$ cat config.mk
export PLATFORM = ihp-sg13g2
export DESIGN_NAME = rr_stream_mux
export DESIGN_NICKNAME = d
export VERILOG_FILES = /design/src/rtl/rr_stream_mux.sv
export SDC_FILE = /design/constraint.sdc
export NUM_CORES = 1
export LEC_CHECK = 0
export BUFFER_PORTS_ARGS = -buffer_cell sg13g2_buf_2
export CAP_MARGIN = 20
export CELL_PAD_IN_SITES_DETAIL_PLACEMENT = 0
export CELL_PAD_IN_SITES_GLOBAL_PLACEMENT = 1
export CORE_MARGIN = 22
export CORE_UTILIZATION = 40
export CTS_CLUSTER_SIZE = 6
export DETAILED_ROUTE_END_ITERATION = 16
export GPL_TIMING_DRIVEN = 0
export PLACE_DENSITY = 0.92
export SLEW_MARGIN = 15
export SYNTH_ARGS = -nofsm -noshare
export SYNTH_HDL_FRONTEND = slang
export SYNTH_SLANG_ARGS = --single-unit
$ cat constraint.sdc
create_clock -name clk -period 4.25 [get_ports clk]
set_input_delay 0.85 -clock clk [delete_from_list [all_inputs] [get_ports clk]]
set_output_delay 0.85 -clock clk [all_outputs]
set_load 0.02 [all_outputs]
$ cat src/rtl/rr_stream_mux.sv
// Registered N-to-1 valid/ready stream mux with round-robin or fixed-select arbitration.
// Define MUX_LOCK_EN to add in_last/out_last and hold the grant until a packet's last beat.
module rr_stream_mux #(
    parameter int unsigned N = 9,
    parameter int unsigned W = 4,
    parameter int unsigned M = 4
) (
    input  logic           clk,
    input  logic           rst_n,
    input  logic [N*W-1:0] in_data,
    input  logic [N-1:0]   in_valid,
    output logic [N-1:0]   in_ready,
`ifdef MUX_LOCK_EN
    input  logic [N-1:0]   in_last,
    output logic           out_last,
`endif
    input  logic           mode,
    input  logic [M-1:0]   sel,
    output logic [W-1:0]   out_data,
    output logic [M-1:0]   out_chan,
    output logic           out_valid,
    input  logic           out_ready
);

    logic [M-1:0] ptr_q;
    logic [W-1:0] data_q;
    logic [M-1:0] chan_q;
    logic         valid_q;

    logic         can_load;
    logic         gnt_valid;
    logic [M-1:0] gnt_idx;
    logic [W-1:0] gnt_data;
    logic         take;
    logic         ptr_adv;
    logic [M-1:0] ptr_next;
    logic [N-1:0] hi_req;
    logic [N-1:0] pick;

`ifdef MUX_LOCK_EN
    logic         lock_q;
    logic [M-1:0] lock_chan_q;
    logic         last_q;
    logic         gnt_last;
`endif

    assign can_load = !valid_q || out_ready;
    assign take     = rst_n && can_load && gnt_valid;
    assign ptr_next = (gnt_idx == M'(N - 1)) ? '0 : gnt_idx + 1'b1;

    // Arbitration: lock (if enabled) overrides mode; RR prefers requests at or above ptr.
    always_comb begin
        gnt_valid = 1'b0;
        gnt_idx   = '0;
        hi_req    = '0;
        pick      = '0;
`ifdef MUX_LOCK_EN
        if (lock_q) begin
            for (int i = 0; i < int'(N); i++) begin
                if (M'(i) == lock_chan_q && in_valid[i]) begin
                    gnt_valid = 1'b1;
                    gnt_idx   = M'(i);
                end
            end
        end else
`endif
        if (mode) begin
            for (int i = 0; i < int'(N); i++) begin
                if (M'(i) == sel && in_valid[i]) begin
                    gnt_valid = 1'b1;
                    gnt_idx   = M'(i);
                end
            end
        end else begin
            for (int i = 0; i < int'(N); i++) begin
                hi_req[i] = in_valid[i] && (M'(i) >= ptr_q);
            end
            pick = (|hi_req) ? hi_req : in_valid;
            for (int i = int'(N) - 1; i >= 0; i--) begin
                if (pick[i]) begin
                    gnt_valid = 1'b1;
                    gnt_idx   = M'(i);
                end
            end
        end
    end

    always_comb begin
        in_ready = '0;
        gnt_data = '0;
`ifdef MUX_LOCK_EN
        gnt_last = 1'b0;
`endif
        for (int i = 0; i < int'(N); i++) begin
            if (M'(i) == gnt_idx) begin
                gnt_data = in_data[i*W +: W];
`ifdef MUX_LOCK_EN
                gnt_last = in_last[i];
`endif
            end
            in_ready[i] = take && (M'(i) == gnt_idx);
        end
`ifdef MUX_LOCK_EN
        // Only the packet-ending beat moves the pointer, so a locked packet keeps its slot.
        ptr_adv = gnt_last && (lock_q || !mode);
`else
        ptr_adv = !mode;
`endif
    end

    always_ff @(posedge clk) begin
        if (!rst_n) begin
            ptr_q   <= '0;
            data_q  <= '0;
            chan_q  <= '0;
            valid_q <= 1'b0;
`ifdef MUX_LOCK_EN
            lock_q      <= 1'b0;
            lock_chan_q <= '0;
            last_q      <= 1'b0;
`endif
        end else if (can_load) begin
            if (gnt_valid) begin
                data_q  <= gnt_data;
                chan_q  <= gnt_idx;
                valid_q <= 1'b1;
                if (ptr_adv) begin
                    ptr_q <= ptr_next;
                end
`ifdef MUX_LOCK_EN
                last_q      <= gnt_last;
                lock_q      <= !gnt_last;
                lock_chan_q <= gnt_idx;
`endif
            end else begin
                valid_q <= 1'b0;
            end
        end
    end

    assign out_data  = data_q;
    assign out_chan  = chan_q;
    assign out_valid = valid_q;
`ifdef MUX_LOCK_EN
    assign out_last  = last_q;
`endif

endmodule
* Yosys cells after proc, flatten, opt, wreduce, memory -nomap -nowiden
Cells that the tools add are included.
** Word-level totals
- Input port bits :: 53
- Register bits :: 13
** Operators by class
- Bitwise operators :: 1
- Multiplexer cells :: 49
- Order comparisons :: 9
- Add/sub/neg operators :: 1
- Eq/ne operators :: 17
- Reductions and logical operators :: 36
** Operators by type and width (count)
- two-way mux 4 bit :: 27
- equality test 3 x 4 -> 1 bit, first input constant :: 8
- logical AND 1 bit :: 29
- two-way mux 1 bit :: 21
- equality test 2 x 4 -> 1 bit, first input constant :: 4
- greater-or-equal comparator 3 x 4 -> 1 bit, first input constant :: 4
- two-way mux 9 bit :: 1
- OR reduction 9 bit :: 1
- equality test 1 x 4 -> 1 bit, first input constant :: 2
- equality test 4 bit, first input constant :: 2
- greater-or-equal comparator 1 x 4 -> 1 bit, first input constant :: 2
- greater-or-equal comparator 2 x 4 -> 1 bit, first input constant :: 2
- logical NOT 4 bit :: 2
- adder 4 x 1 -> 4 bit, second input constant :: 1
- equality test 4 bit, second input constant :: 1
- greater-or-equal comparator 4 bit, first input constant :: 1
- AND reduction 3 bit :: 1
- AND reduction 2 bit :: 1
- logical NOT 1 bit :: 1
- logical OR 1 bit :: 1
- NOT 1 bit :: 1

* Logic depth before layout (Yosys ltp)
Gate-level depths: netlist of the first run.
- Depth in word-level cells :: 24
- Depth in mapped cells :: 13

* Least setup slack after synthesis of the first run
No wires, ideal clock.
- Path kind :: input -> output
- Start :: input port in_valid[0]
- End :: output port in_ready[8]
- Slack :: 1.210 ns
- Stages on the path :: 11
- Buffers on the path :: 3
- Data arrival time :: 2.190 ns
- Cell sequence :: nor2b_2 o21ai_1 buf_4 nand4_1 o21ai_1 nor4_2 a221oi_1 buf_4 buf_2 nand2_1 nor2_1
** On the way
- Cells in the longest elaborated chain, start to end :: 15
** RTL lines
- start: declaration :: line 11 : input logic [N-1:0] in_valid,
- logical AND 1 bit :: line 76 : hi_req[i] = in_valid[i] && (M'(i) >= ptr_q);
- OR reduction 9 bit :: line 78 : pick = (|hi_req) ? hi_req : in_valid;
- two-way mux 9 bit :: line 78
- two-way mux 4 bit or two-way mux 1 bit (tied branches) (9 in a row) :: line 80 : if (pick[i]) begin
- two-way mux 4 bit or two-way mux 1 bit (tied branches) :: line 67 : if (mode) begin
- equality test 4 bit or logical AND 1 bit (tied branches) :: line 101, 48
- logical AND 1 bit (*) :: line 101 : in_ready[i] = take && (M'(i) == gnt_idx);
- end: declaration :: line 12 : output logic [N-1:0] in_ready,
Mark *: on every way between the ends. The rest lies on a longest branch, timed or not.

* Worst setup path after layout of the first run
- Start :: input port in_valid[4]
- End :: output port in_ready[8]
Same word-level chain as after synthesis.

==> impl_metrics.py, run 1 <==
metrics = {
    "run_status": {
        "status": "complete, no violations",
    },
    "critical_path": {
        "crit_end": "in_ready[8]",
        "crit_chain": "buf_2 -> buf_1 -> nor2b_1 -> o21ai_1 -> buf_2 -> buf_1 -> nand4_1 -> o21ai_1 -> nor4_2 -> a221oi_1 -> buf_4 -> buf_1 -> buf_2 -> buf_1 -> nand2_1 -> nor2_1 -> buf_2",
        "crit_family": "buffers and inverters",
        "cp.arrival_ps": 3160,
        "required_ps": 3400,
        "reg2reg_slack_ps": 1590,
        "timing.rr.start": "ptr_q[0]",
        "crit_path_max_fanout": 8,
        "crit_type": "in2out",
        "reg2reg_depth": 16,
        "slowest_stage": "o21ai_1",
        "critPathLaunchType": "input port",
        "crit_path_max_incr_delay_ps": 320,
        "r2r-end": "out_data[3]",
        "endpoint_kind": "primary output",
        "critical_path_depth": 17,
        "cp_num_buf_inv": 9,
        "critPathLaunch": "in_valid[4]",
    },
    "timing": {
        "finClkSkew_ps": 8.17,
        "worst_slew_pin_slew_ps": 360,
        "layout_setup_ws_ps": 237,
        "setup_tns_ps": 0,
        "fmax_mhz": 249,
        "setup_viol": 0,
        "post-route-period-util_pct": 94.4,
        "slew_headroom_pct": 85.6,
        "drv_fanout": 0,
        "period_minus_slack_ps": 4010,
        "rsz0062_at_grt": "false",
        "hold_viol": 0,
        "hold_slack_ps": 324,
        "final_max_slew_viol_count": 0,
    },
    "floorplanning": {
        "start_util_pct": 41.2,
        "num_tap_cells": 0,
        "die_w_um": 133,
        "ios": 71,
        "die_y_um": 133,
        "core-area_um2": 7760,
        "die-area_um2": 17800,
        "rows": 23,
    },
    "layout": {
        "syn_to_final_growth_pct": 26.9,
        "instances_no_fill": 358,
        "fin_util_pct": 52.3,
        "nets": 412,
        "antenna_cells": 0,
        "drive_gt1_share_pct": 26.8,
    },
    "cts": {
        "clk_pin_slew_ps": 50,
        "cts-root-buf": "buf_4",
        "clock_latency_ps": 180,
        "cts_tree": "done",
        "cts_setup_buffers": 0,
        "post_cts_resized": 0,
        "cts.path.max_buffers": 2,
        "numCtsBuffers": 3,
        "cts_sinks": 13,
        "ctsHoldBuffers": 0,
        "htreeDepth": 1,
    },
    "drt": {
        "drc_errors": 0,
        "routed_wl_um": 9130,
        "via_per_inst": 6.09,
        "drt-wirelength-per-cell_um": 25.5,
        "dr.pass1.iters": 4,
        "vias": 2182,
        "ant_nets": 0,
        "drt_iter0_markers": 115,
    },
    "power": {
        "p_int_uw": 286,
        "clkPwrFrac_pct": 13.4,
        "p_sw_uw": 126,
        "p_seq_share_pct": 44.5,
        "p_sw_share_pct": 30.6,
        "ir_worst_vdd_mv": 0.484,
        "p_comb_share_pct": 42.2,
        "power_density_nw_per_um2": 101,
        "power.leakage_uw": 0.252,
    },
    "yosys": {
        "yosysWarnings": 1,
        "syn-instance-count": 259,
        "synth.area.top_cells": "dfrbpq_1, o21ai_1, a221oi_1, mux2_1, nor2_1",
        "synth_top_area_share_pct": 19.9,
        "seq_area_frac_synth_pct": 19.9,
        "yosys.area.top_type": "dfrbpq_1",
        "ys_seq_elements": 13,
        "syn_area_per_cell_um2": 12.3,
        "ys_types": 35,
        "synth_area_um2": 3200,
    },
    "global_route": {
        "antenna_found_initial": 0,
        "grt_pass1_wl_um": 14300,
        "grt_max_degree": 9,
        "first_global_vias": 2219,
        "grtUsageTotal_pct": 7.06,
        "grt_overflow": 0,
    },
    "worst_hold_path": {
        "worstHoldPathType": "reg2reg",
    },
    "placement": {
        "hpwl_um": 7640,
        "pre_cts_slack_ps": 238,
        "dp.cells": 354,
        "numPortBuffers": 67,
        "gp_congestion": 0.573,
    },
    "run": {
        "maxCapViolCount": 0,
    },
}
==> cells by family (layout without fill, tap and decap cells) <==
logic type / count (synthesis) / count (layout) / synth area share (%)
AO/OA/AOI/OAI: 73 / 73 / 24.6
AND/OR/NAND/NOR: 128 / 128 / 37.7
XOR/XNOR: 1 / 1 / 0.454
multiplexers: 12 / 12 / 7.44
other: 1 / 13 / 0.227
flip-flops: 13 / 13 / 19.9
buffers and inverters: 31 / 118 / 9.65
==> stage by stage <==
step | instance area (um2) | total power, uW
5_1_grt | 4060 | 434
3_5_place_dp | 4010 | 357
2_1_floorplan | 3280 | 298
4_1_cts | 4060 | 412
3_3_place_gp | 3890 | 349
6_report | 4060 | 412
==> synthesized netlist by cell type (all sizes together) <==
library cell / instances
o21ai: 29
nor2: 26
nand2: 21
a21oi: 19
buf: 17
nand3: 17
a221oi: 16
inv: 14
dfrbpq: 13
mux2: 11
and2: 10
nor2b: 10
and4: 7
nand4: 7
nor3: 7
or2: 7
nand2b: 6
a21o: 5
a22oi: 4
and3: 4
nand3b: 2
nor4: 2
or3: 2
mux4: 1
tiehi: 1
xnor2: 1
==> per-layer routing <==
layer	wire (um)	GRT usage (%)	vias to the layer above
Metal1	-	-	1136
Metal2	4890	18.1	995
Metal3	4050	11.1	51
Metal4	192	0	0
Metal5	0	0	-
==> flip-flops by register name (all words and copies together), names as in the netlist <==
signal     count
ptr_q          4
out_data       4
out_valid      1
out_chan       4
==> worst min-delay path by stage <==
stage	start	to	slack, ps	cells after the start
final	out_chan[3]	out_chan[3]	320	2
after global routing	out_chan[3]	out_chan[3]	340	2
after CTS	out_chan[3]	out_chan[3]	330	2
after detailed placement	out_chan[3]	out_chan[3]	310	2
after global placement	out_chan[3]	out_chan[3]	300	2
after floorplan	out_chan[0]	out_chan[0]	350	2
==> cells in the final DEF, fill, tap and decap left out, types with 6 or more instances in the layout <==
cell       n
a21oi_1   17
a221oi_1  16
and2_1    10
and4_1     7
buf_1     18
buf_2     72
buf_4     10
dfrbpq_1  13
inv_1     15
mux2_1    11
nand2_1   20
nand2b_1   6
nand3_1   17
nand4_1    7
nor2_1    22
nor2b_1    9
o21ai_1   29
or2_1      7
tiehi     13
==> layout make-up <==
cell class	count	area, um2
Inverter	14	76.2
Buffer	17	232
Timing Repair Buffer	83	724
Multi-Input combinational cell	214	2240
Clock inverter	1	5.44
Tie cell	13	94.3
Sequential cell	13	637
Fill cell	480	3710
Clock buffer	3	43.5
==> power groups by stage <==
stage / combinational, uW / sequential (uW) / clock, uW
global route: 190 / 184 / 60.6
finish: 174 / 183 / 55.0
detailed placement: 172 / 186 / 0
CTS: 172 / 183 / 56.2
floorplan: 108 / 190 / 0
global placement: 163 / 185 / 0
==> tightest hold or removal path: stages, from the launching register on <==
cell,delay (ps)
dfrbpq_1,190
nor2_1,70
nor3_1,40
Note: power is estimated with default switching activity, not from simulation.
==> run 2: changes to the inputs <==
- CORE_ASPECT_RATIO: not set -> 0.75
- CORE_MARGIN: 22 -> not set
- PLACE_DENSITY: 0.92 -> 0.93
==> run 2 against run 1 <==
Against the previous run: via count fell by 3.3%; critical endpoint unchanged; worst setup slack improved by 5.6 ps; maximum frequency rose by 0.14%; routed wire length fell by 6.1%; global-route usage rose by 0.48 points; design area did not move.
==> impl_metrics.py, run 2 (synthesis results as in run 1) <==
metrics = {
    "run_status": {
        "status": "complete, no violations",
    },
    "floorplanning": {
        "core-area_um2": 7770,
        "die_w_um": 138,
        "start_util_pct": 41.2,
        "die_y_um": 112,
        "rows": 20,
        "ios": 71,
        "die-area_um2": 15500,
        "num_tap_cells": 0,
    },
    "timing": {
        "finClkSkew_ps": 6.57,
        "rsz0062_at_grt": "false",
        "hold_slack_ps": 314,
        "slew_headroom_pct": 85.5,
        "hold_viol": 0,
        "worst_slew_pin_slew_ps": 362,
        "final_max_slew_viol_count": 0,
        "post-route-period-util_pct": 94.3,
        "period_minus_slack_ps": 4010,
        "setup_tns_ps": 0,
        "setup_viol": 0,
        "drv_fanout": 0,
        "fmax_mhz": 250,
    },
    "run": {
        "maxCapViolCount": 0,
    },
    "global_route": {
        "grtUsageTotal_pct": 7.55,
        "grt_pass1_wl_um": 13700,
        "antenna_found_initial": 0,
        "first_global_vias": 2241,
        "grt_overflow": 0,
        "grt_max_degree": 9,
    },
    "critical_path": {
        "cp_num_buf_inv": 9,
        "critPathLaunchType": "input port",
        "crit_type": "in2out",
        "crit_family": "buffers and inverters",
        "crit_chain": "buf_2 -> buf_1 -> nor2b_1 -> o21ai_1 -> buf_2 -> buf_1 -> nand4_1 -> o21ai_1 -> nor4_2 -> a221oi_1 -> buf_4 -> buf_1 -> buf_2 -> buf_1 -> nand2_1 -> nor2_1 -> buf_2",
        "timing.rr.start": "ptr_q[0]",
        "critPathLaunch": "in_valid[4]",
        "crit_path_max_incr_delay_ps": 290,
        "required_ps": 3400,
        "slowest_stage": "o21ai_1",
        "endpoint_kind": "primary output",
        "reg2reg_depth": 16,
        "crit_path_max_fanout": 8,
        "reg2reg_slack_ps": 1670,
        "cp.arrival_ps": 3160,
        "critical_path_depth": 17,
    },
    "layout": {
        "instances_no_fill": 358,
        "drive_gt1_share_pct": 26.8,
        "antenna_cells": 0,
        "layout_common_cells": "buf_2, o21ai_1, nor2_1",
        "nFillCells": 493,
        "layout_commonest_cell": "buf_2",
        "syn_to_final_growth_pct": 26.9,
        "nets": 412,
    },
    "worst_hold_path": {
        "hold-path-cell-count": 2,
        "hold_start": "out_chan[2]",
        "worstHoldPathType": "reg2reg",
    },
    "placement": {
        "numPortBuffers": 67,
        "dp.cells": 354,
        "gp_congestion": 0.595,
        "hpwl_um": 7220,
    },
    "power": {
        "power_uw": 409,
        "power.leakage_uw": 0.247,
        "ir_worst_vdd_mv": 1.39,
        "power_density_nw_per_um2": 101,
    },
    "drt": {
        "drc_errors": 0,
        "vias": 2109,
        "ant_nets": 0,
        "drt_iter0_markers": 78,
        "via_per_inst": 5.89,
        "wl_metal2_um": 4300,
        "metal3_length_um": 4250,
        "routed_wl_um": 8580,
        "dr_wl_metal4_um": 31,
        "top_layer_used": "Metal4",
        "dr.pass1.iters": 4,
        "drt-wirelength-per-cell_um": 24.0,
    },
    "cts": {
        "numCtsBuffers": 3,
        "clk_pin_slew_ps": 40,
        "ctsHoldBuffers": 0,
        "cts_tree": "done",
        "cts-root-buf": "buf_4",
        "htreeDepth": 1,
        "post_cts_resized": 0,
        "clock_latency_ps": 180,
        "cts.path.max_buffers": 2,
        "cts_setup_buffers": 0,
        "cts_sinks": 13,
    },
}
==> run 2: metal layers <==
metal	up-vias	global-route usage [%]
Metal4	0	0
Metal2	960	17.7
Metal1	1134	-
Metal5	-	0
Metal3	15	13.1
==> run 2: area by class of cell <==
cell class / instances / area [um2] / share of cell area [%]
buffer: 17 / 232 / 5.72
clock buffer: 3 / 43.5 / 1.07
clock inverter: 1 / 5.44 / 0.134
inverter: 14 / 76.2 / 1.88
multi-input combinational: 214 / 2240 / 55.3
sequential: 13 / 637 / 15.7
tie: 13 / 94.3 / 2.33
timing repair buffer: 83 / 724 / 17.8
==> run 2: path summary, 6_finish.rpt <==
kind                                    end
worst max-delay path            in_ready[8]
worst min-delay path            out_chan[2]
worst max register to register  out_data[2]
worst min register to register  out_chan[2]
==> run 2: stage by stage <==
| stage | cell area (um2) | util, % | worst slack (ps) |
|---|---|---|---|
| 2_1_floorplan | 3280 | - | 1210 |
| 3_3_place_gp | 3890 | 50.1 | 764 |
| 3_5_place_dp | 4010 | 51.6 | 284 |
| 4_1_cts | 4060 | 52.2 | 281 |
| 5_1_grt | 4060 | 52.2 | 8.93 |
| 6_report | 4060 | 52.2 | 242 |
==> run 2: worst min-delay path: cells and delay by family, from the launching register on <==
family | cells | cell delay [ps]
DFF | 1 | 180
and+or+nand+nor | 2 | 100
==> run 2: report_power, final <==
group	switching, uW	internal, uW
clock	25.6	26.7
combinational	93.5	79.5
sequential	3.46	180
==> run 3: changes to the inputs <==
- ABC_AREA: not set -> 1
- CORE_UTILIZATION: 40 -> 38
- PLACE_DENSITY: 0.93 -> 0.95
==> run 3 against run 2 <==
Against the previous run: sequential share of layout area rose by 2.2 points; core utilization decreased by 1.5 points; synthesized cell count is 5.8% higher; critical path depth increased by 3; global-route usage is 0.50 points lower; clock power decreased by 4%; sequential power up 2%; worst hold slack got worse by 21 ps; maximum frequency increased by 10%.
==> impl_metrics.py, run 3 <==
metrics = {
    "run_status": {
        "status": "complete, no violations",
    },
    "yosys": {
        "syn-instance-count": 274,
        "ys_types": 23,
        "synth.area.top_cells": "dfrbpq_1, nor2_1, nand2_1, inv_1, nand3_1",
        "synth_area_um2": 2750,
        "syn_area_per_cell_um2": 10.0,
        "yosysWarnings": 1,
        "yosys.area.top_type": "dfrbpq_1",
        "seq_area_frac_synth_pct": 23.1,
        "synthFlopType": "dfrbpq_1",
        "synthTopCellsByCount": "nor2_1, inv_1, nand2_1, nand3_1, nor2b_1",
        "synth_top_area_share_pct": 23.1,
        "ys_seq_elements": 13,
        "yosysMostFrequentCell": "nor2_1",
    },
    "floorplanning": {
        "die_w_um": 133,
        "rows": 19,
        "core-area_um2": 7030,
        "die-area_um2": 14500,
        "ios": 71,
        "die_y_um": 109,
        "num_tap_cells": 0,
        "start_util_pct": 39.1,
    },
    "critical_path": {
        "timing.rr.start": "ptr_q[3]",
        "reg2reg_depth": 19,
        "crit_path_max_incr_delay_ps": 290,
        "cp.arrival_ps": 2780,
        "critPathLaunchType": "input port",
        "crit_chain": "buf_2 -> inv_1 -> nor2_1 -> nor2b_1 -> nor2_1 -> nand2_1 -> nor2_2 -> a21oi_1 -> nand2_1 -> inv_1 -> nand2_1 -> inv_1 -> o21ai_1 -> buf_4 -> buf_1 -> inv_4 -> buf_1 -> nand3_1 -> nor2_1 -> buf_2",
        "slowest_stage": "nand3_1",
        "crit_type": "in2out",
        "crit_path_max_fanout": 8,
        "endpoint_kind": "primary output",
        "critPathLaunch": "in_valid[4]",
        "required_ps": 3400,
    },
    "drt": {
        "dr_wl_metal4_um": 101,
        "drt-wirelength-per-cell_um": 20.6,
        "wl_metal2_um": 3840,
        "drc_errors": 0,
        "via_per_inst": 5.27,
        "vias": 1928,
        "top_layer_used": "Metal4",
        "routed_wl_um": 7550,
        "metal3_length_um": 3600,
        "dr.pass1.iters": 4,
        "drt_iter0_markers": 72,
        "ant_nets": 0,
    },
    "layout": {
        "drive_gt1_share_pct": 24.6,
        "instances_no_fill": 366,
        "regArea_um2": 637,
        "syn_to_final_growth_pct": 29.6,
        "antenna_cells": 0,
        "nets": 420,
        "nFillCells": 461,
        "multi_input_comb_area_um2": 1830,
        "layout_common_cells": "buf_2, nor2_1, inv_1",
        "layout_commonest_cell": "buf_2",
    },
    "timing": {
        "hold_viol": 0,
        "slew_headroom_pct": 86.3,
        "period_minus_slack_ps": 3630,
        "finClkSkew_ps": 1.25,
        "worst_slew_pin_slew_ps": 343,
        "final_max_slew_viol_count": 0,
        "setup_tns_ps": 0,
        "post-route-period-util_pct": 85.5,
        "hold_slack_ps": 293,
        "drv_fanout": 0,
        "fmax_mhz": 275,
        "setup_viol": 0,
        "rsz0062_at_grt": "false",
    },
    "cts": {
        "htreeDepth": 1,
        "cts-root-buf": "buf_4",
        "clk_pin_slew_ps": 40,
        "cts_sinks": 13,
        "ctsHoldBuffers": 0,
        "clock_latency_ps": 170,
        "cts_tree": "done",
        "numCtsBuffers": 3,
        "cts.path.max_buffers": 2,
        "cts_setup_buffers": 0,
        "post_cts_resized": 0,
    },
    "placement": {
        "gp_congestion": 0.550,
        "hpwl_um": 6440,
        "dp.cells": 362,
        "numPortBuffers": 70,
    },
    "worst_hold_path": {
        "hold_start": "out_chan[2]",
        "hold-path-cell-count": 2,
        "worstHoldPathType": "reg2reg",
    },
    "global_route": {
        "first_global_vias": 2000,
        "antenna_found_initial": 0,
        "grt_pass1_wl_um": 11900,
        "grtUsageTotal_pct": 7.05,
        "grt_max_degree": 9,
        "grt_overflow": 0,
    },
    "run": {
        "maxCapViolCount": 0,
    },
    "power": {
        "power_density_nw_per_um2": 107,
        "power_uw": 381,
        "power.leakage_uw": 0.226,
        "ir_worst_vdd_mv": 0.856,
    },
}
==> run 3: changes by cell type after synthesis, sizes merged, moves of 14 or more <==
| cell | before | now |
|---|---|---|
| inv | 14 | 44 |
| nor2 | 26 | 49 |
| nand2 | 21 | 43 |
| a221oi | 16 | 0 |
| buf | 17 | 3 |
| nor2b | 10 | 24 |
| nor3 | 7 | 21 |
| o21ai | 29 | 15 |
==> run 3: worst max-delay path: cells and delay by family <==
family | cells | cell delay, ps
and+or+nand+nor | 9 | 930
AOI/OAI and AO/OA | 2 | 180
buffers and inverters | 9 | 800
==> run 3: where the power goes <==
part	switching, uW	internal [uW]	total [uW]
clock	23.8	26.7	50.6
combinational	86.8	56.2	143
sequential	7.08	180	187
total	118	263	381
==> run 3: through the flow <==
step                util (%)  worst slack (ps)  cell area, um2
global route            50.7               325            3570
detailed placement      50.0               662            3520
floorplan                  -              1180            2840
finish                  50.7               617            3570
global placement        49.4               804            3470
CTS                     50.7               648            3570
==> run 3: logic make-up (layout without fill, tap and decap cells) <==
kind of cell	after synthesis	in the layout	share of synthesized area, %
AOI/OAI and AO/OA	38	38	12.9
other	1	13	0.264
and+or+nand+nor	175	175	53.5
buffers and inverters	47	127	10.3
DFF	13	13	23.1
==> run 3: layout make-up <==
type | count | share of cell area [%]
Tie cell | 13 | 2.64
Inverter | 44 | 7.02
Buffer | 3 | 0.916
Clock inverter | 1 | 0.153
Multi-Input combinational cell | 213 | 51.2
Clock buffer | 3 | 1.22
Timing Repair Buffer | 76 | 19.0
Sequential cell | 13 | 17.9
==> run 3: worst paths after layout <==
check	to	slack, ps
min	out_chan[2]	290
max reg2reg	out_data[1]	1810
max	in_ready[3]	620
min reg2reg	out_chan[2]	290
==> run 3: routing by layer <==
layer / GRT usage (%) / up-vias
Metal1: - / 1061
Metal2: 16.4 / 837
Metal3: 12.2 / 30
Metal4: 0 / 0
Metal5: 0 / -
